**config.mk**
```make
export PLATFORM = asap7
export DESIGN_NAME = a8_bus_sequencer_flat
export DESIGN_NICKNAME = d
export VERILOG_FILES = /design/src/rtl/a8_bus_sequencer_pkg.sv /design/src/rtl/a8_bus_sequencer_if.sv /design/src/rtl/a8_bus_sequencer_edge_sync.sv /design/src/rtl/a8_bus_sequencer.sv /design/src/flat_wrapper.sv
export SDC_FILE = /design/constraint.sdc
export NUM_CORES = 1
export LEC_CHECK = 0
export BUFFER_PORTS_ARGS = -buffer_cell BUFx2_ASAP7_75t_R
export CORE_ASPECT_RATIO = 1.25
export CORE_MARGIN = 1
export CORE_UTILIZATION = 45
export CORNER = BC
export CTS_CLUSTER_SIZE = 16
export DETAILED_ROUTE_END_ITERATION = 10
export PLACE_DENSITY = 0.78
export SLEW_MARGIN = 20
export SYNTH_ARGS = -nofsm -noshare
export SYNTH_HDL_FRONTEND = slang
export SYNTH_SLANG_ARGS = --single-unit
```
**constraint.sdc**
```tcl
# times in ps, capacitances in fF
create_clock -name clk200 -period 222 [get_ports clk200]
set_clock_uncertainty 5 [all_clocks]
set_input_delay 11.1 -clock clk200 [delete_from_list [all_inputs] [get_ports clk200]]
set_output_delay 11.1 -clock clk200 [all_outputs]
set_load 1 [all_outputs]
```
**src/rtl/a8_bus_sequencer_pkg.sv**
```systemverilog
// Shared types and defaults for the Atari 8-bit bus sequencer: state encoding,
// timing defaults and the register-port operation record.
`timescale 1ns/1ps
package a8_bus_sequencer_pkg;

  localparam logic [7:0] PAGE_DEFAULT       = 8'hD6;
  localparam int         ADDR_TICKS_DEFAULT = 20;
  localparam int         DATA_TICKS_DEFAULT = 50;
  localparam int         CNT_W_DEFAULT      = 8;

  typedef enum logic [3:0] {
    WAIT_LOW,
    WAIT_RISE,
    ADDR,
    RD_REQ,
    RD_LATCH,
    DRIVE,
    WR_WAIT,
    WR_COMMIT,
    IDLE_HI
  } seq_state_e;

  typedef struct packed {
    logic [7:0] addr;
    logic [7:0] wdata;
    logic       we;
    logic       re;
  } reg_op_t;

  localparam reg_op_t REG_OP_IDLE = '0;

  // States in which the bus owns the register port.
  function automatic logic is_bus_slot(input seq_state_e s);
    return (s == RD_REQ) || (s == WR_COMMIT);
  endfunction

endpackage

```
**src/rtl/a8_bus_sequencer_if.sv**
```systemverilog
// Bundle of A8 bus pins, register-file port and internal requester port.
// The sequencer uses the slave view; the surrounding system uses master.
`timescale 1ns/1ps
interface a8_bus_sequencer_if;
  logic        a8_clk;
  logic        a8_rst_n;
  logic [15:0] a8_addr;
  logic        a8_rw_n;
  logic [7:0]  a8_data_in;
  logic [7:0]  a8_data_out;
  logic        a8_data_oe;
  logic        a8_extsel_n;

  logic [7:0]  reg_addr;
  logic [7:0]  reg_wdata;
  logic        reg_we;
  logic        reg_re;
  logic [7:0]  reg_rdata;

  logic        int_req;
  logic        int_we;
  logic [7:0]  int_addr;
  logic [7:0]  int_wdata;
  logic        int_gnt;

  modport slave (
    input  a8_clk, a8_rst_n, a8_addr, a8_rw_n, a8_data_in,
    output a8_data_out, a8_data_oe, a8_extsel_n,
    output reg_addr, reg_wdata, reg_we, reg_re,
    input  reg_rdata,
    input  int_req, int_we, int_addr, int_wdata,
    output int_gnt
  );

  modport master (
    output a8_clk, a8_rst_n, a8_addr, a8_rw_n, a8_data_in,
    input  a8_data_out, a8_data_oe, a8_extsel_n,
    input  reg_addr, reg_wdata, reg_we, reg_re,
    output reg_rdata,
    output int_req, int_we, int_addr, int_wdata,
    input  int_gnt
  );
endinterface

```
**src/rtl/a8_bus_sequencer_edge_sync.sv**
```systemverilog
// Two-flop synchroniser for an asynchronous A8 signal, followed by a
// one-cycle edge detector on the synchronised value.
`timescale 1ns/1ps
module a8_edge_sync #(
  parameter logic RESET_VAL = 1'b0
) (
  input  logic clk200,
  input  logic rst,
  input  logic async_i,
  output logic sync_o,
  output logic rise_o,
  output logic fall_o
);

  logic meta_q;
  logic sync_q;
  logic prev_q;

  always_ff @(posedge clk200) begin
    if (rst) begin
      meta_q <= RESET_VAL;
      sync_q <= RESET_VAL;
      prev_q <= RESET_VAL;
    end else begin
      meta_q <= async_i;
      sync_q <= meta_q;
      prev_q <= sync_q;
    end
  end

  assign sync_o = sync_q;
  assign rise_o = sync_q & ~prev_q;
  assign fall_o = ~sync_q & prev_q;

endmodule

```
**src/rtl/a8_bus_sequencer.sv**
```systemverilog
// Tracks the A8 phi2 cycle in the clk200 domain, services reads/writes to the
// register page and shares the single register port with an internal requester.
`timescale 1ns/1ps
module a8_bus_sequencer
  import a8_bus_sequencer_pkg::*;
#(
  parameter logic [7:0] PAGE       = PAGE_DEFAULT,
  parameter int         ADDR_TICKS = ADDR_TICKS_DEFAULT,
  parameter int         DATA_TICKS = DATA_TICKS_DEFAULT,  // must exceed ADDR_TICKS+2
  parameter int         CNT_W      = CNT_W_DEFAULT
) (
  input logic               clk200,
  input logic               rst,
  a8_bus_sequencer_if.slave bus
);

  localparam logic [CNT_W-1:0] ADDR_CNT = CNT_W'(ADDR_TICKS);
  localparam logic [CNT_W-1:0] DATA_CNT = CNT_W'(DATA_TICKS);

  logic [1:0] async_vec;
  logic [1:0] sync_vec;
  logic [1:0] rise_vec;
  logic [1:0] fall_vec;

  assign async_vec = {bus.a8_rst_n, bus.a8_clk};

  genvar gi;
  generate
    for (gi = 0; gi < 2; gi++) begin : g_sync
      a8_edge_sync #(.RESET_VAL(1'b0)) u_sync (
        .clk200 (clk200),
        .rst    (rst),
        .async_i(async_vec[gi]),
        .sync_o (sync_vec[gi]),
        .rise_o (rise_vec[gi]),
        .fall_o (fall_vec[gi])
      );
    end
  endgenerate

  logic phi2s;
  logic a8_rsts;
  logic phi2_rise;
  logic phi2_fall;
  logic rst_edges_unused;

  assign phi2s            = sync_vec[0];
  assign a8_rsts          = sync_vec[1];
  assign phi2_rise        = rise_vec[0];
  assign phi2_fall        = fall_vec[0];
  assign rst_edges_unused = rise_vec[1] ^ fall_vec[1];

  seq_state_e       state_q, state_d;
  logic [CNT_W-1:0] cnt_q, cnt_d;
  logic [7:0]       addr_q, addr_d;
  logic [7:0]       wdata_q, wdata_d;
  logic [7:0]       dout_q, dout_d;
  logic             oe_q, oe_d;

  reg_op_t bus_op;
  reg_op_t port_op;
  logic    bus_slot;
  logic    int_gnt_c;

  always_ff @(posedge clk200) begin
    if (rst) begin
      state_q <= WAIT_LOW;
      cnt_q   <= '0;
      addr_q  <= '0;
      wdata_q <= '0;
      dout_q  <= '0;
      oe_q    <= 1'b0;
    end else begin
      state_q <= state_d;
      cnt_q   <= cnt_d;
      addr_q  <= addr_d;
      wdata_q <= wdata_d;
      dout_q  <= dout_d;
      oe_q    <= oe_d;
    end
  end

  // Phase counter: zeroed on the rise that opens a cycle, saturating while phi2 is high.
  always_comb begin
    cnt_d = cnt_q;
    if (state_q == WAIT_RISE && phi2_rise) begin
      cnt_d = '0;
    end else if (phi2s && cnt_q != '1) begin
      cnt_d = cnt_q + CNT_W'(1);
    end
  end

  always_comb begin
    state_d = state_q;
    addr_d  = addr_q;
    wdata_d = wdata_q;
    dout_d  = dout_q;
    oe_d    = oe_q;
    bus_op  = REG_OP_IDLE;

    if (!a8_rsts) begin
      state_d = WAIT_LOW;
      oe_d    = 1'b0;
    end else begin
      unique case (state_q)
        WAIT_LOW: begin
          if (!phi2s) state_d = WAIT_RISE;
        end
        WAIT_RISE: begin
          if (phi2_rise) state_d = ADDR;
        end
        ADDR: begin
          if (phi2_fall) begin
            state_d = WAIT_RISE;
          end else if (cnt_q == ADDR_CNT) begin
            addr_d = bus.a8_addr[7:0];
            if (bus.a8_addr[15:8] != PAGE) state_d = IDLE_HI;
            else if (bus.a8_rw_n)          state_d = RD_REQ;
            else                           state_d = WR_WAIT;
          end
        end
        RD_REQ: begin
          bus_op.addr = addr_q;
          bus_op.re   = 1'b1;
          state_d     = RD_LATCH;
        end
        RD_LATCH: begin
          dout_d  = bus.reg_rdata;
          oe_d    = 1'b1;
          state_d = DRIVE;
        end
        DRIVE: begin
          if (phi2_fall) begin
            oe_d    = 1'b0;
            state_d = WAIT_RISE;
          end
        end
        WR_WAIT: begin
          if (phi2_fall) begin
            state_d = WAIT_RISE;
          end else if (cnt_q == DATA_CNT) begin
            wdata_d = bus.a8_data_in;
            state_d = WR_COMMIT;
          end
        end
        WR_COMMIT: begin
          bus_op.addr  = addr_q;
          bus_op.wdata = wdata_q;
          bus_op.we    = 1'b1;
          state_d      = IDLE_HI;
        end
        IDLE_HI: begin
          if (phi2_fall) state_d = WAIT_RISE;
        end
        default: state_d = WAIT_LOW;
      endcase
    end
  end

  // Fixed-priority port mux: the bus slot always wins, so the A8 never waits.
  assign bus_slot = is_bus_slot(state_q) && a8_rsts;

  always_comb begin
    port_op   = REG_OP_IDLE;
    int_gnt_c = 1'b0;
    if (!rst) begin
      if (bus_slot) begin
        port_op = bus_op;
      end else if (bus.int_req) begin
        port_op.addr  = bus.int_addr;
        port_op.wdata = bus.int_wdata;
        port_op.we    = bus.int_we;
        port_op.re    = ~bus.int_we;
        int_gnt_c     = 1'b1;
      end
    end
  end

  assign bus.reg_addr    = port_op.addr;
  assign bus.reg_wdata   = port_op.wdata;
  assign bus.reg_we      = port_op.we;
  assign bus.reg_re      = port_op.re;
  assign bus.int_gnt     = int_gnt_c;

  assign bus.a8_data_out = dout_q;
  assign bus.a8_data_oe  = oe_q;
  assign bus.a8_extsel_n = !(state_q inside {RD_REQ, RD_LATCH, DRIVE});

endmodule

```
**src/flat_wrapper.sv**
```systemverilog
// flat-port wrapper written by rule: the top's interface ports become plain ports
module a8_bus_sequencer_flat import a8_bus_sequencer_pkg::*;
#(
  parameter logic [7:0] PAGE       = PAGE_DEFAULT,
  parameter int         ADDR_TICKS = ADDR_TICKS_DEFAULT,
  parameter int         DATA_TICKS = DATA_TICKS_DEFAULT,                             
  parameter int         CNT_W      = CNT_W_DEFAULT
)
  (clk200, rst, bus_a8_clk, bus_a8_rst_n, bus_a8_addr, bus_a8_rw_n, bus_a8_data_in, bus_a8_data_out, bus_a8_data_oe, bus_a8_extsel_n, bus_reg_addr, bus_reg_wdata, bus_reg_we, bus_reg_re, bus_reg_rdata, bus_int_req, bus_int_we, bus_int_addr, bus_int_wdata, bus_int_gnt);
  a8_bus_sequencer_if bus_i ();
  input logic clk200;
  input logic rst;
  input wire logic [$bits(bus_i.a8_clk)-1:0] bus_a8_clk;
  input wire logic [$bits(bus_i.a8_rst_n)-1:0] bus_a8_rst_n;
  input wire logic [$bits(bus_i.a8_addr)-1:0] bus_a8_addr;
  input wire logic [$bits(bus_i.a8_rw_n)-1:0] bus_a8_rw_n;
  input wire logic [$bits(bus_i.a8_data_in)-1:0] bus_a8_data_in;
  output wire logic [$bits(bus_i.a8_data_out)-1:0] bus_a8_data_out;
  output wire logic [$bits(bus_i.a8_data_oe)-1:0] bus_a8_data_oe;
  output wire logic [$bits(bus_i.a8_extsel_n)-1:0] bus_a8_extsel_n;
  output wire logic [$bits(bus_i.reg_addr)-1:0] bus_reg_addr;
  output wire logic [$bits(bus_i.reg_wdata)-1:0] bus_reg_wdata;
  output wire logic [$bits(bus_i.reg_we)-1:0] bus_reg_we;
  output wire logic [$bits(bus_i.reg_re)-1:0] bus_reg_re;
  input wire logic [$bits(bus_i.reg_rdata)-1:0] bus_reg_rdata;
  input wire logic [$bits(bus_i.int_req)-1:0] bus_int_req;
  input wire logic [$bits(bus_i.int_we)-1:0] bus_int_we;
  input wire logic [$bits(bus_i.int_addr)-1:0] bus_int_addr;
  input wire logic [$bits(bus_i.int_wdata)-1:0] bus_int_wdata;
  output wire logic [$bits(bus_i.int_gnt)-1:0] bus_int_gnt;
  assign bus_i.a8_clk = bus_a8_clk;
  assign bus_i.a8_rst_n = bus_a8_rst_n;
  assign bus_i.a8_addr = bus_a8_addr;
  assign bus_i.a8_rw_n = bus_a8_rw_n;
  assign bus_i.a8_data_in = bus_a8_data_in;
  assign bus_a8_data_out = bus_i.a8_data_out;
  assign bus_a8_data_oe = bus_i.a8_data_oe;
  assign bus_a8_extsel_n = bus_i.a8_extsel_n;
  assign bus_reg_addr = bus_i.reg_addr;
  assign bus_reg_wdata = bus_i.reg_wdata;
  assign bus_reg_we = bus_i.reg_we;
  assign bus_reg_re = bus_i.reg_re;
  assign bus_i.reg_rdata = bus_reg_rdata;
  assign bus_i.int_req = bus_int_req;
  assign bus_i.int_we = bus_int_we;
  assign bus_i.int_addr = bus_int_addr;
  assign bus_i.int_wdata = bus_int_wdata;
  assign bus_int_gnt = bus_i.int_gnt;
  a8_bus_sequencer #(.PAGE(PAGE), .ADDR_TICKS(ADDR_TICKS), .DATA_TICKS(DATA_TICKS), .CNT_W(CNT_W)) u_core (.clk200(clk200), .rst(rst), .bus(bus_i));
endmodule
```
==> results of run 1 <==
## synthesized netlist by cell type, drive strengths merged
cell,number
AND2,9
AND3,11
AND4,4
AND5,1
AO21,5
AO22,18
AO221,1
AO32,3
BUF,15
DFFHQN,42
INV,41
NAND2,34
NAND3,1
NOR2,12
NOR3,2
OA21,3
OA211,31
OAI21,2
OR2,3
OR3,10
OR4,3
OR5,2
XNOR2,3
## path summary, 6_finish.rpt
path	end	slack, ps	cells past startpoint
min reg2reg	u_core.g_sync[1].u_sync.sync_o$_SDFF_PP0_	26	1
min	u_core.g_sync[1].u_sync.sync_o$_SDFF_PP0_	3	4
max	bus_reg_wdata[4]	5	5
max reg2reg	u_core.state_q[0]$_SDFFE_PP0P_	7	6
## flip-flops by register name, summed over array words and instances, names as in the netlist
signal / flops
u_core.addr_q: 8
u_core.bus.a8_data_oe: 1
u_core.bus.a8_data_out: 8
u_core.cnt_q: 8
u_core.g_sync.u_sync.meta_q: 2
u_core.g_sync.u_sync.prev_q: 1
u_core.g_sync.u_sync.sync_o: 2
u_core.state_q: 4
u_core.wdata_q: 8
## tightest hold or removal path, cell delays in order
cell and delay (ps):
BUFx2 10, BUFx2 17, BUFx2 17, NOR2x1 7
## stage by stage
stage / hold slack, ps / setup WS (ps)
floorplan: 8.253 / 12.67
CTS: 1.281 / 2.665
detailed placement: 20.24 / 12.01
global placement: 20.04 / 13.85
global route: 1.422 / -0.04671
finish: 2.695 / 4.951
## placed cells by master, fill, tap and decap left out, drive strengths merged, types with 3 or more instances in the layout
cell / count
BUF: 161
INV: 44
DFFHQN: 42
NAND2: 34
OA211: 31
AO22: 18
AND3: 13
NOR2: 12
OR3: 10
AND2: 9
AO21: 5
AND4: 4
XNOR2: 3
OA21: 3
AO32: 3
OR4: 3
OR2: 3
## logic make-up (layout without fill, tap and decap cells)
logic type	Yosys count	in the layout	share of synthesized area (%)
AOI/OAI and AO/OA	63	63	22.91
DFF	42	42	37.67
xor gates and xnor gates	3	3	1.480
buffers and inverters	56	205	11.52
and+or+nand+nor	92	94	26.41
## power groups by stage
stage	Sequential, uW	Combinational [uW]	Clock, uW
final	289	78.1	143
after global routing	289	81.4	152
after CTS	289	75.2	144
after detailed placement	300	53.2	0
after global placement	300	52.7	0
after floorplan	299	25.8	0
## area by class of cell
type / count / share of cell area (%)
clock buffers: 5 / 0.8031
clock inverters: 3 / 0.5461
inverters: 41 / 4.208
multi-input cells: 160 / 37.26
flip-flops and latches: 42 / 27.08
well taps: 68 / 4.369
repair buffers: 156 / 25.73
## layer usage
metal	global-route usage, %	vias up
M1	-	1182
M2	16.09	1485
M3	16.96	200
M4	4.791	50
M5	3.602	0
M6	0	0
M7	0	-
## repair_timing
action	4_1_cts	5_1_grt
setup endpoints to repair	19	18
cloned	0	2
gates resized for setup	3	5
hold buffers	56	0
pin swaps	0	2
endpoints found under the hold margin	29	0
setup buffers	2	3
==> qor.csv, run 1 <==
stage,metric,value,unit
clock_network,"CTS clk-pin slew, worst paths",32,ps
clock_network,TritonCTS buffer count,5,
cells_and_area,antenna cells,0,
critical_path,"slowest stage delay, CP",49,ps
sta,Final Hold Fails,0,
route,WL M3,366,um
sta,Slew Limit Fails,0,
route,Antenna Violating Nets Remaining,0,
place,dpl cells,404,
sta,Slew @ Worst Pin,43.79,ps
sta,Tcrit/Tclk final,97.77,%
critical_path,"Arr. time, crit path",201,ps
worst_hold_path,Hold WC Path Type,input port to flip-flop,
clock_network,"Clk Latency, worst-skew pair",41,ps
critical_path,Critical Path Slowest Stage Cell,DFFHQNx2,
sta,number of setup violations in the final report,0,
pwr,Clock Power Share,28.1,%
pwr,"Power, Total",510.2,uW
route,final wirelength,749,um
clock_network,root buf cell,BUFx2,
place,Placed Instance Area,39.80,um2
synth,Synth area leaders,"DFFHQNx1 38%, OA211x2 11%, NAND2x1 9.1%",
route,DRC Markers,0,
pwr,Reg power frac,56.6,%
synth,Gate Count Post-Synth,256,
place,hpwl dp,509.5,um
global_route,vias in the first global route,2894,
pwr,P_leak,0.02930,uW
cells_and_area,Sequential cell area,12.29,um2
critical_path,"CP delay by family, top",simple AND/OR/NAND/NOR gates,
synth,Mean Syn Cell Area,0.1270,um2
synth,Synth cell types,34,
cells_and_area,"Design Area, Final",45.39,um2
route,DRT iter0 DRCs,36,
route,vias per inst,6.141,
cells_and_area,Fillers,327,
clock_network,Clock Sinks,42,
global_route,first-pass GRT wire length,1.210,mm
route,M2 Wirelength,244,um
sta,final setup TNS,0,ps
synth,Yosys top cell by area,DFFHQNx1,
die,die width,9.602,um
synth,synthesized area,32.51,um2
pwr,Switch Pwr,134.6,uW
clock_network,H-tree depth,2,
route,Routed wire per std cell,1.577,um
place,IO Port Bufs,83,
global_route,largest net degree at the start of global routing,27,
die,Initial Utilization,46.85,%
worst_hold_path,HP Start,rst,
pwr,P per Cell Area,11240,nW/um2
clock_network,CTS tree,done,
place,RD Place Congestion,0.5711,
critical_path,R2R Path Start,u_core.state_q[0]$_SDFFE_PP0P_,
sta,RSZ-0062 raised after global routing,true,
outcome,status,finished clean,
synth,Yosys reg bits,42,
sta,Tmin final,217.0,ps
die,die area,110.5,um2
critical_path,crit path launch type,flip-flop,
route,routed wire length on M4,96,um
pwr,Max rail drop VDD,4520,uV
critical_path,Critical Path Sink Type,output port,
synth,yosys warns,1,
critical_path,critical setup path kind,flip-flop to output port,
critical_path,crit-path cells,"INVx2, OR4x2, AND3x2, AO22x1, BUFx2",
pwr,Logic pwr share,15.3,%
pwr,Int Pwr,375.6,uW
die,die height,11.50,um
die,I/O pins,84,
synth,syn nets,311,
cells_and_area,area of the multi-input gates,16.91,um2
critical_path,CP required,206,ps
flow_run,MaxCap Viol Count,0,
pwr,switching part of the total,26.38,%
route,top sig layer,M5,
die,core area,69.40,um2
die,cell row count,34,
cells_and_area,fin nets,461,
sta,normalized max-slew margin,86.32,%
synth,sequential-to-total area share from yosys stat,37.67,%
route,vias post-DR,2917,
cells_and_area,Synth-to-Final Area Change,39.60,%
critical_path,Critical path buffers and inverters,2,
cells_and_area,share of cells above drive strength 1,57.25,%
critical_path,CP max FO,9,
route,First-pass DRT Iterations,4,
clock_network,Max clock buf depth,2,
critical_path,crit path from,u_core.state_q[3]$_SDFFE_PP0P_,
synth,share of the synthesized area in the top cell type,37.67,%
cells_and_area,Layout Cells excl Fill,475,
global_route,gr ovfl total,0,
global_route,GRT Util Overall,8.435,%
cells_and_area,post-layout util,65.40,%
sta,fmax,4.607,GHz
(Power assumes the default switching activity.)
==> inputs of run 2 (changes only) <==
--- a/config.mk
+++ b/config.mk
@@ -13,6 +13,7 @@
 export CTS_CLUSTER_SIZE = 16
 export DETAILED_ROUTE_END_ITERATION = 10
 export PLACE_DENSITY = 0.78
+export REMOVE_ABC_BUFFERS = 1
 export SLEW_MARGIN = 20
 export SYNTH_ARGS = -nofsm -noshare
 export SYNTH_HDL_FRONTEND = slang
==> qor.csv, run 2 (synthesized netlist as in run 1, its figures left out) <==
stage,metric,value,unit,change
sta,Slew @ Worst Pin,45.12,ps,was 43.79 ps
clock_network,CTS tree,done,,unchanged
global_route,gr ovfl total,0,,unchanged
critical_path,Reg2Reg Setup Slack,15,ps,was 7 ps
die,core area,69.40,um2,unchanged
route,WL M3,385,um,was 366 um
worst_hold_path,Hold WC Path Type,input port to flip-flop,,unchanged
route,DRC Markers,0,,unchanged
outcome,status,finished clean,,unchanged
cells_and_area,fin nets,461,,unchanged
die,die width,9.602,um,unchanged
global_route,GRT Util Overall,8.441,%,was 8.435%
critical_path,CP max FO,10,,was 9
pwr,P per Cell Area,12980,nW/um2,was 11240 nW/um2
global_route,largest net degree at the start of global routing,27,,unchanged
route,Routed wire per std cell,1.604,um,was 1.577 um
cells_and_area,Synth-to-Final Area Change,41.12,%,was 39.60%
critical_path,reg2reg path depth,6,,unchanged
route,First-pass DRT Iterations,4,,unchanged
cells_and_area,"commonest non-fill, non-tap cell in the layout",BUFx2,,unchanged
die,I/O pins,84,,unchanged
route,vias per inst,6.093,,was 6.141
place,IO Port Bufs,83,,unchanged
critical_path,CP required,206,ps,about the same
critical_path,Critical Path Sink Type,output port,,unchanged
route,Antenna Violating Nets Remaining,0,,unchanged
route,routed wire length on M4,76,um,was 96 um
clock_network,Clock Sinks,42,,unchanged
clock_network,"CTS clk-pin slew, worst paths",29,ps,was 32 ps
route,final wirelength,762,um,was 749 um
worst_hold_path,Hold Crit Depth,4,,unchanged
sta,final setup TNS,0,ps,unchanged
cells_and_area,Fillers,337,,was 327
critical_path,critical setup path kind,flip-flop to output port,,unchanged
route,DRT iter0 DRCs,47,,was 36
route,vias post-DR,2894,,was 2917
sta,Final Hold Fails,0,,unchanged
global_route,vias in the first global route,2871,,was 2894
flow_run,MaxCap Viol Count,0,,unchanged
sta,normalized max-slew margin,85.90,%,was 86.32%
cells_and_area,most frequent cells in the layout,"143 x BUFx2, 40 x DFFHQNx1, 37 x INVx1",,"was 144 x BUFx2, 39 x DFFHQNx1, 36 x INVx1"
critical_path,crit path launch type,flip-flop,,unchanged
global_route,first-pass GRT wire length,1.211,mm,was 1.210 mm
sta,Slew Limit Fails,0,,unchanged
critical_path,"Arr. time, crit path",203,ps,was 201 ps
die,cell row count,34,,unchanged
die,die height,11.50,um,unchanged
route,M2 Wirelength,240,um,was 244 um
clock_network,Max clock buf depth,2,,unchanged
die,Initial Utilization,46.85,%,unchanged
sta,Tcrit/Tclk final,98.71,%,was 97.77%
place,Placed Instance Area,39.95,um2,was 39.80 um2
sta,number of setup violations in the final report,0,,unchanged
sta,fmax,4.563,GHz,was 4.607 GHz
sta,Hold WS,2.482,ps,was 2.695 ps
pwr,P_leak,0.02998,uW,was 0.02930 uW
cells_and_area,share of cells above drive strength 1,56.27,%,was 57.25%
cells_and_area,post-layout util,66.11,%,was 65.40%
sta,Tmin final,219.1,ps,was 217.0 ps
clock_network,root buf cell,BUFx2,,unchanged
clock_network,"Clk Latency, worst-skew pair",40,ps,was 41 ps
cells_and_area,"Design Area, Final",45.88,um2,was 45.39 um2
pwr,"Power, Total",595.4,uW,was 510.2 uW
die,die area,110.5,um2,unchanged
pwr,Max rail drop VDD,4933,uV,was 4520 uV
place,RD Place Congestion,0.5184,,was 0.5711
clock_network,H-tree depth,2,,unchanged
cells_and_area,antenna cells,0,,unchanged
clock_network,TritonCTS buffer count,5,,unchanged
sta,RSZ-0062 raised after global routing,true,,unchanged
place,hpwl dp,526.5,um,was 509.5 um
-- run 2: final timing paths --
check / end / from
max: bus_reg_addr[1] / u_core.state_q[0]$_SDFFE_PP0P_
min: u_core.g_sync[0].u_sync.prev_q$_SDFF_PP0_ / rst
min reg2reg: u_core.g_sync[0].u_sync.sync_o$_SDFF_PP0_ / u_core.g_sync[0].u_sync.meta_q$_SDFF_PP0_
max reg2reg: u_core.cnt_q[4]$_SDFFE_PP0P_ / u_core.cnt_q[3]$_SDFFE_PP0P_
-- run 2: timing repair --
| action | in CTS | in global routing |
|---|---|---|
| hold endpoints to repair | 29 | 0 |
| resized for setup | 3 | 2 |
| gates cloned | 0 | 1 |
| endpoints found under the setup margin | 19 | 18 |
| pin swaps | 0 | 3 |
| setup buffers | 3 | 2 |
| hold buffers | 56 | 0 |
-- run 2: per-stage QoR --
stage | instances | worst slack [ps]
after floorplan | 241 | 4.295
after global placement | 405 | 14.56
after detailed placement | 405 | 10.88
after CTS | 472 | 0.1270
after global routing | 475 | -3.223
final | 475 | 2.859
-- run 2: worst max-delay path: stages (launching register included) --
cell and delay (ps):
DFFHQNx1 46, BUFx6f 19, OR4x1 35, AND3x4 26
AO22x1 21, BUFx2 15
-- run 2: power breakdown --
group	switching [uW]	internal [uW]	leakage [uW]
Clock	97.4	132	0.000989
Sequential	2.53	286	0.00700
Combinational	28.4	49.6	0.0220
Total	128	467	0.0300
-- run 2: cell type report --
cell class	count	area, um2	share of cell area (%)
inverters	41	1.895	4.131
well taps	68	1.983	4.322
flip-flops and latches	42	12.28	26.76
multi-input cells	159	16.74	36.48
clock buffers	8	1.152	2.510
repair buffers	157	11.84	25.80
-- run 2: routing by layer --
metal | vias up | part of all wire [%] | GRT usage [%]
M6 | 0 | 0 | 0
M5 | 0 | 7.7 | 4.128
M4 | 60 | 10 | 2.738
M1 | 1180 | - | -
M7 | - | 0 | 0
M3 | 173 | 51 | 18.37
M2 | 1481 | 31 | 15.73
==> inputs of run 3 (changes only) <==
--- a/config.mk
+++ b/config.mk
@@ -8,11 +8,11 @@
 export BUFFER_PORTS_ARGS = -buffer_cell BUFx2_ASAP7_75t_R
 export CORE_ASPECT_RATIO = 1.25
 export CORE_MARGIN = 1
-export CORE_UTILIZATION = 45
+export CORE_UTILIZATION = 34
 export CORNER = BC
 export CTS_CLUSTER_SIZE = 16
 export DETAILED_ROUTE_END_ITERATION = 10
-export PLACE_DENSITY = 0.78
+export PLACE_DENSITY = 0.63
 export REMOVE_ABC_BUFFERS = 1
 export SLEW_MARGIN = 20
 export SYNTH_ARGS = -nofsm -noshare
==> qor.csv, run 3 (synthesized netlist as in run 1, its figures left out) <==
stage,metric,value,unit,change
outcome,status,finished clean,,unchanged
route,DRC Markers,0,,unchanged
place,IO Port Bufs,83,,unchanged
cells_and_area,Layout Cells excl Fill,491,,was 475
route,vias post-DR,2844,,was 2894
cells_and_area,fin nets,465,,was 461
sta,Final Hold Fails,0,,unchanged
cells_and_area,antenna cells,0,,unchanged
cells_and_area,Synth-to-Final Area Change,44.22,%,was 41.12%
cells_and_area,post-layout util,49.94,%,was 66.11%
worst_hold_path,Hold WC Path Type,input port to flip-flop,,unchanged
critical_path,critical setup path kind,flip-flop to output port,,unchanged
sta,fmax,4.571,GHz,was 4.563 GHz
sta,Slew Limit Fails,0,,unchanged
sta,Slew @ Worst Pin,43.73,ps,was 45.12 ps
die,Initial Utilization,34.63,%,was 46.85%
clock_network,Clock Sinks,42,,unchanged
die,I/O pins,84,,unchanged
critical_path,crit-path cells,"BUFx3, OR4x2, AND3x4, AO22x1, BUFx3",,"was BUFx6f, OR4x1, AND3x4, AO22x1, BUFx2"
route,First-pass DRT Iterations,4,,unchanged
route,vias per inst,5.792,,was 6.093
sta,number of setup violations in the final report,0,,unchanged
critical_path,Critical Path Slowest Stage Cell,DFFHQNx1,,unchanged
place,dpl cells,418,,was 405
global_route,vias in the first global route,2715,,was 2871
cells_and_area,most frequent cells in the layout,"134 x BUFx2, 40 x DFFHQNx1, 36 x INVx1",,"was 143 x BUFx2, 40 x DFFHQNx1, 37 x INVx1"
die,die area,139.0,um2,was 110.5 um2
clock_network,Max clock buf depth,2,,unchanged
die,core area,93.90,um2,was 69.40 um2
sta,normalized max-slew margin,86.33,%,was 85.90%
critical_path,"slowest stage delay, CP",42,ps,was 46 ps
pwr,P per Cell Area,13230,nW/um2,was 12980 nW/um2
critical_path,crit-path most repeated cell,BUFx3,,
global_route,largest net degree at the start of global routing,27,,unchanged
pwr,Max rail drop VDD,5454,uV,was 4933 uV
flow_run,MaxCap Viol Count,0,,unchanged
global_route,first-pass GRT wire length,1.120,mm,was 1.211 mm
critical_path,CP max FO,5,,was 10
die,die width,10.75,um,was 9.602 um
route,DRT iter0 DRCs,48,,was 47
route,final wirelength,750,um,was 762 um
place,hpwl dp,531.7,um,was 526.5 um
clock_network,root buf cell,BUFx4,,was BUFx2
clock_network,CTS tree,done,,unchanged
critical_path,"Arr. time, crit path",203,ps,about the same
route,Routed wire per std cell,1.527,um,was 1.604 um
route,M2 Wirelength,258,um,was 240 um
die,die height,12.93,um,was 11.50 um
global_route,GRT Util Overall,6.147,%,was 8.441%
clock_network,"Clk Latency, worst-skew pair",42,ps,was 40 ps
critical_path,CP required,206,ps,about the same
place,Placed Instance Area,40.39,um2,was 39.95 um2
critical_path,Critical Path Sink Type,output port,,unchanged
sta,RSZ-0062 raised after global routing,true,,unchanged
route,top sig layer,M5,,unchanged
cells_and_area,"commonest non-fill, non-tap cell in the layout",BUFx2,,unchanged
clock_network,"CTS clk-pin slew, worst paths",19,ps,was 29 ps
route,routed wire length on M4,68,um,was 76 um
die,cell row count,40,,was 34
cells_and_area,share of cells above drive strength 1,58.15,%,was 56.27%
clock_network,H-tree depth,2,,unchanged
sta,Tmin final,218.8,ps,was 219.1 ps
clock_network,TritonCTS buffer count,5,,unchanged
cells_and_area,Fillers,519,,was 337
route,WL M3,375,um,was 385 um
route,Antenna Violating Nets Remaining,0,,unchanged
sta,Tcrit/Tclk final,98.54,%,was 98.71%
global_route,gr ovfl total,0,,unchanged
place,RD Place Congestion,0.5716,,was 0.5184
cells_and_area,"Design Area, Final",46.89,um2,was 45.88 um2
pwr,P_leak,0.03099,uW,was 0.02998 uW
critical_path,crit path launch type,flip-flop,,unchanged
==> run 3: changes by cell type in the layout (fill, tap and decap cells not counted), sizes merged <==
cell  previous run  this run
BUF            165       168
AND3            12        13
==> run 3: layer usage <==
| layer | GRT usage [%] | vias up |
|---|---|---|
| M1 | - | 1190 |
| M2 | 11.86 | 1436 |
| M3 | 13.35 | 159 |
| M4 | 2.266 | 59 |
| M5 | 2.386 | 0 |
| M6 | 0 | 0 |
| M7 | 0 | - |
==> run 3: per-stage QoR <==
stage | setup WS [ps] | power [uW] | setup TNS (ps) | hold WS [ps]
after floorplan | 4.295 | 320.6 | 0 | 1.306
after global placement | 15.89 | 353.2 | 0 | 20.07
after detailed placement | 16.11 | 353.3 | 0 | 20.14
after CTS | 1.368 | 618.8 | 0 | 1.579
after global routing | -1.456 | 632.8 | -8.197 | 3.273
final | 3.239 | 620.4 | 0 | 3.283
==> run 3: cell type report <==
class	count	area (um2)	share of cell area, %
Timing Repair Buffer	160	12.16	25.93
Sequential cell	42	12.28	26.18
Inverter	41	1.910	4.073
Clock buffer	8	1.298	2.767
Tap cell	80	2.333	4.975
Multi-Input combinational cell	160	16.91	36.07
==> run 3: worst paths after layout <==
check                                                          startpoint                                         to  slack, ps  cells after the start
worst max-delay path                       u_core.state_q[0]$_SDFFE_PP0P_                           bus_reg_wdata[5]          3                      5
worst min-delay path                                                  rst  u_core.g_sync[0].u_sync.prev_q$_SDFF_PP0_          3                      4
worst max register to register             u_core.state_q[0]$_SDFFE_PP0P_             u_core.state_q[3]$_SDFFE_PP0P_         15                      8
worst min register to register  u_core.g_sync[1].u_sync.meta_q$_SDFF_PP0_  u_core.g_sync[1].u_sync.sync_o$_SDFF_PP0_         28                      1
==> run 3: report_power, final <==
part           internal, uW  switching [uW]  leakage (uW)
combinational          51.2            28.8        0.0228
clock                   155            97.1       0.00115
sequential              286            2.47       0.00700
==> run 3: critical path: cells and delay by family (launching register included) <==
| family | cells | cell delay, ps |
|---|---|---|
| DFF | 1 | 42 |
| AOI/OAI and AO/OA | 1 | 19 |
| and+or+nand+nor | 2 | 65 |
| buffers and inverters | 2 | 32 |
==> run 3: timing repair <==
item                                    in CTS  in global routing
gates cloned                                 0                  2
setup buffers                                2                  5
pin swaps                                    1                  4
resized for setup                            3                 12
hold buffers                                56                  0
endpoints found under the setup margin      19                 17
endpoints found under the hold margin       29                  0
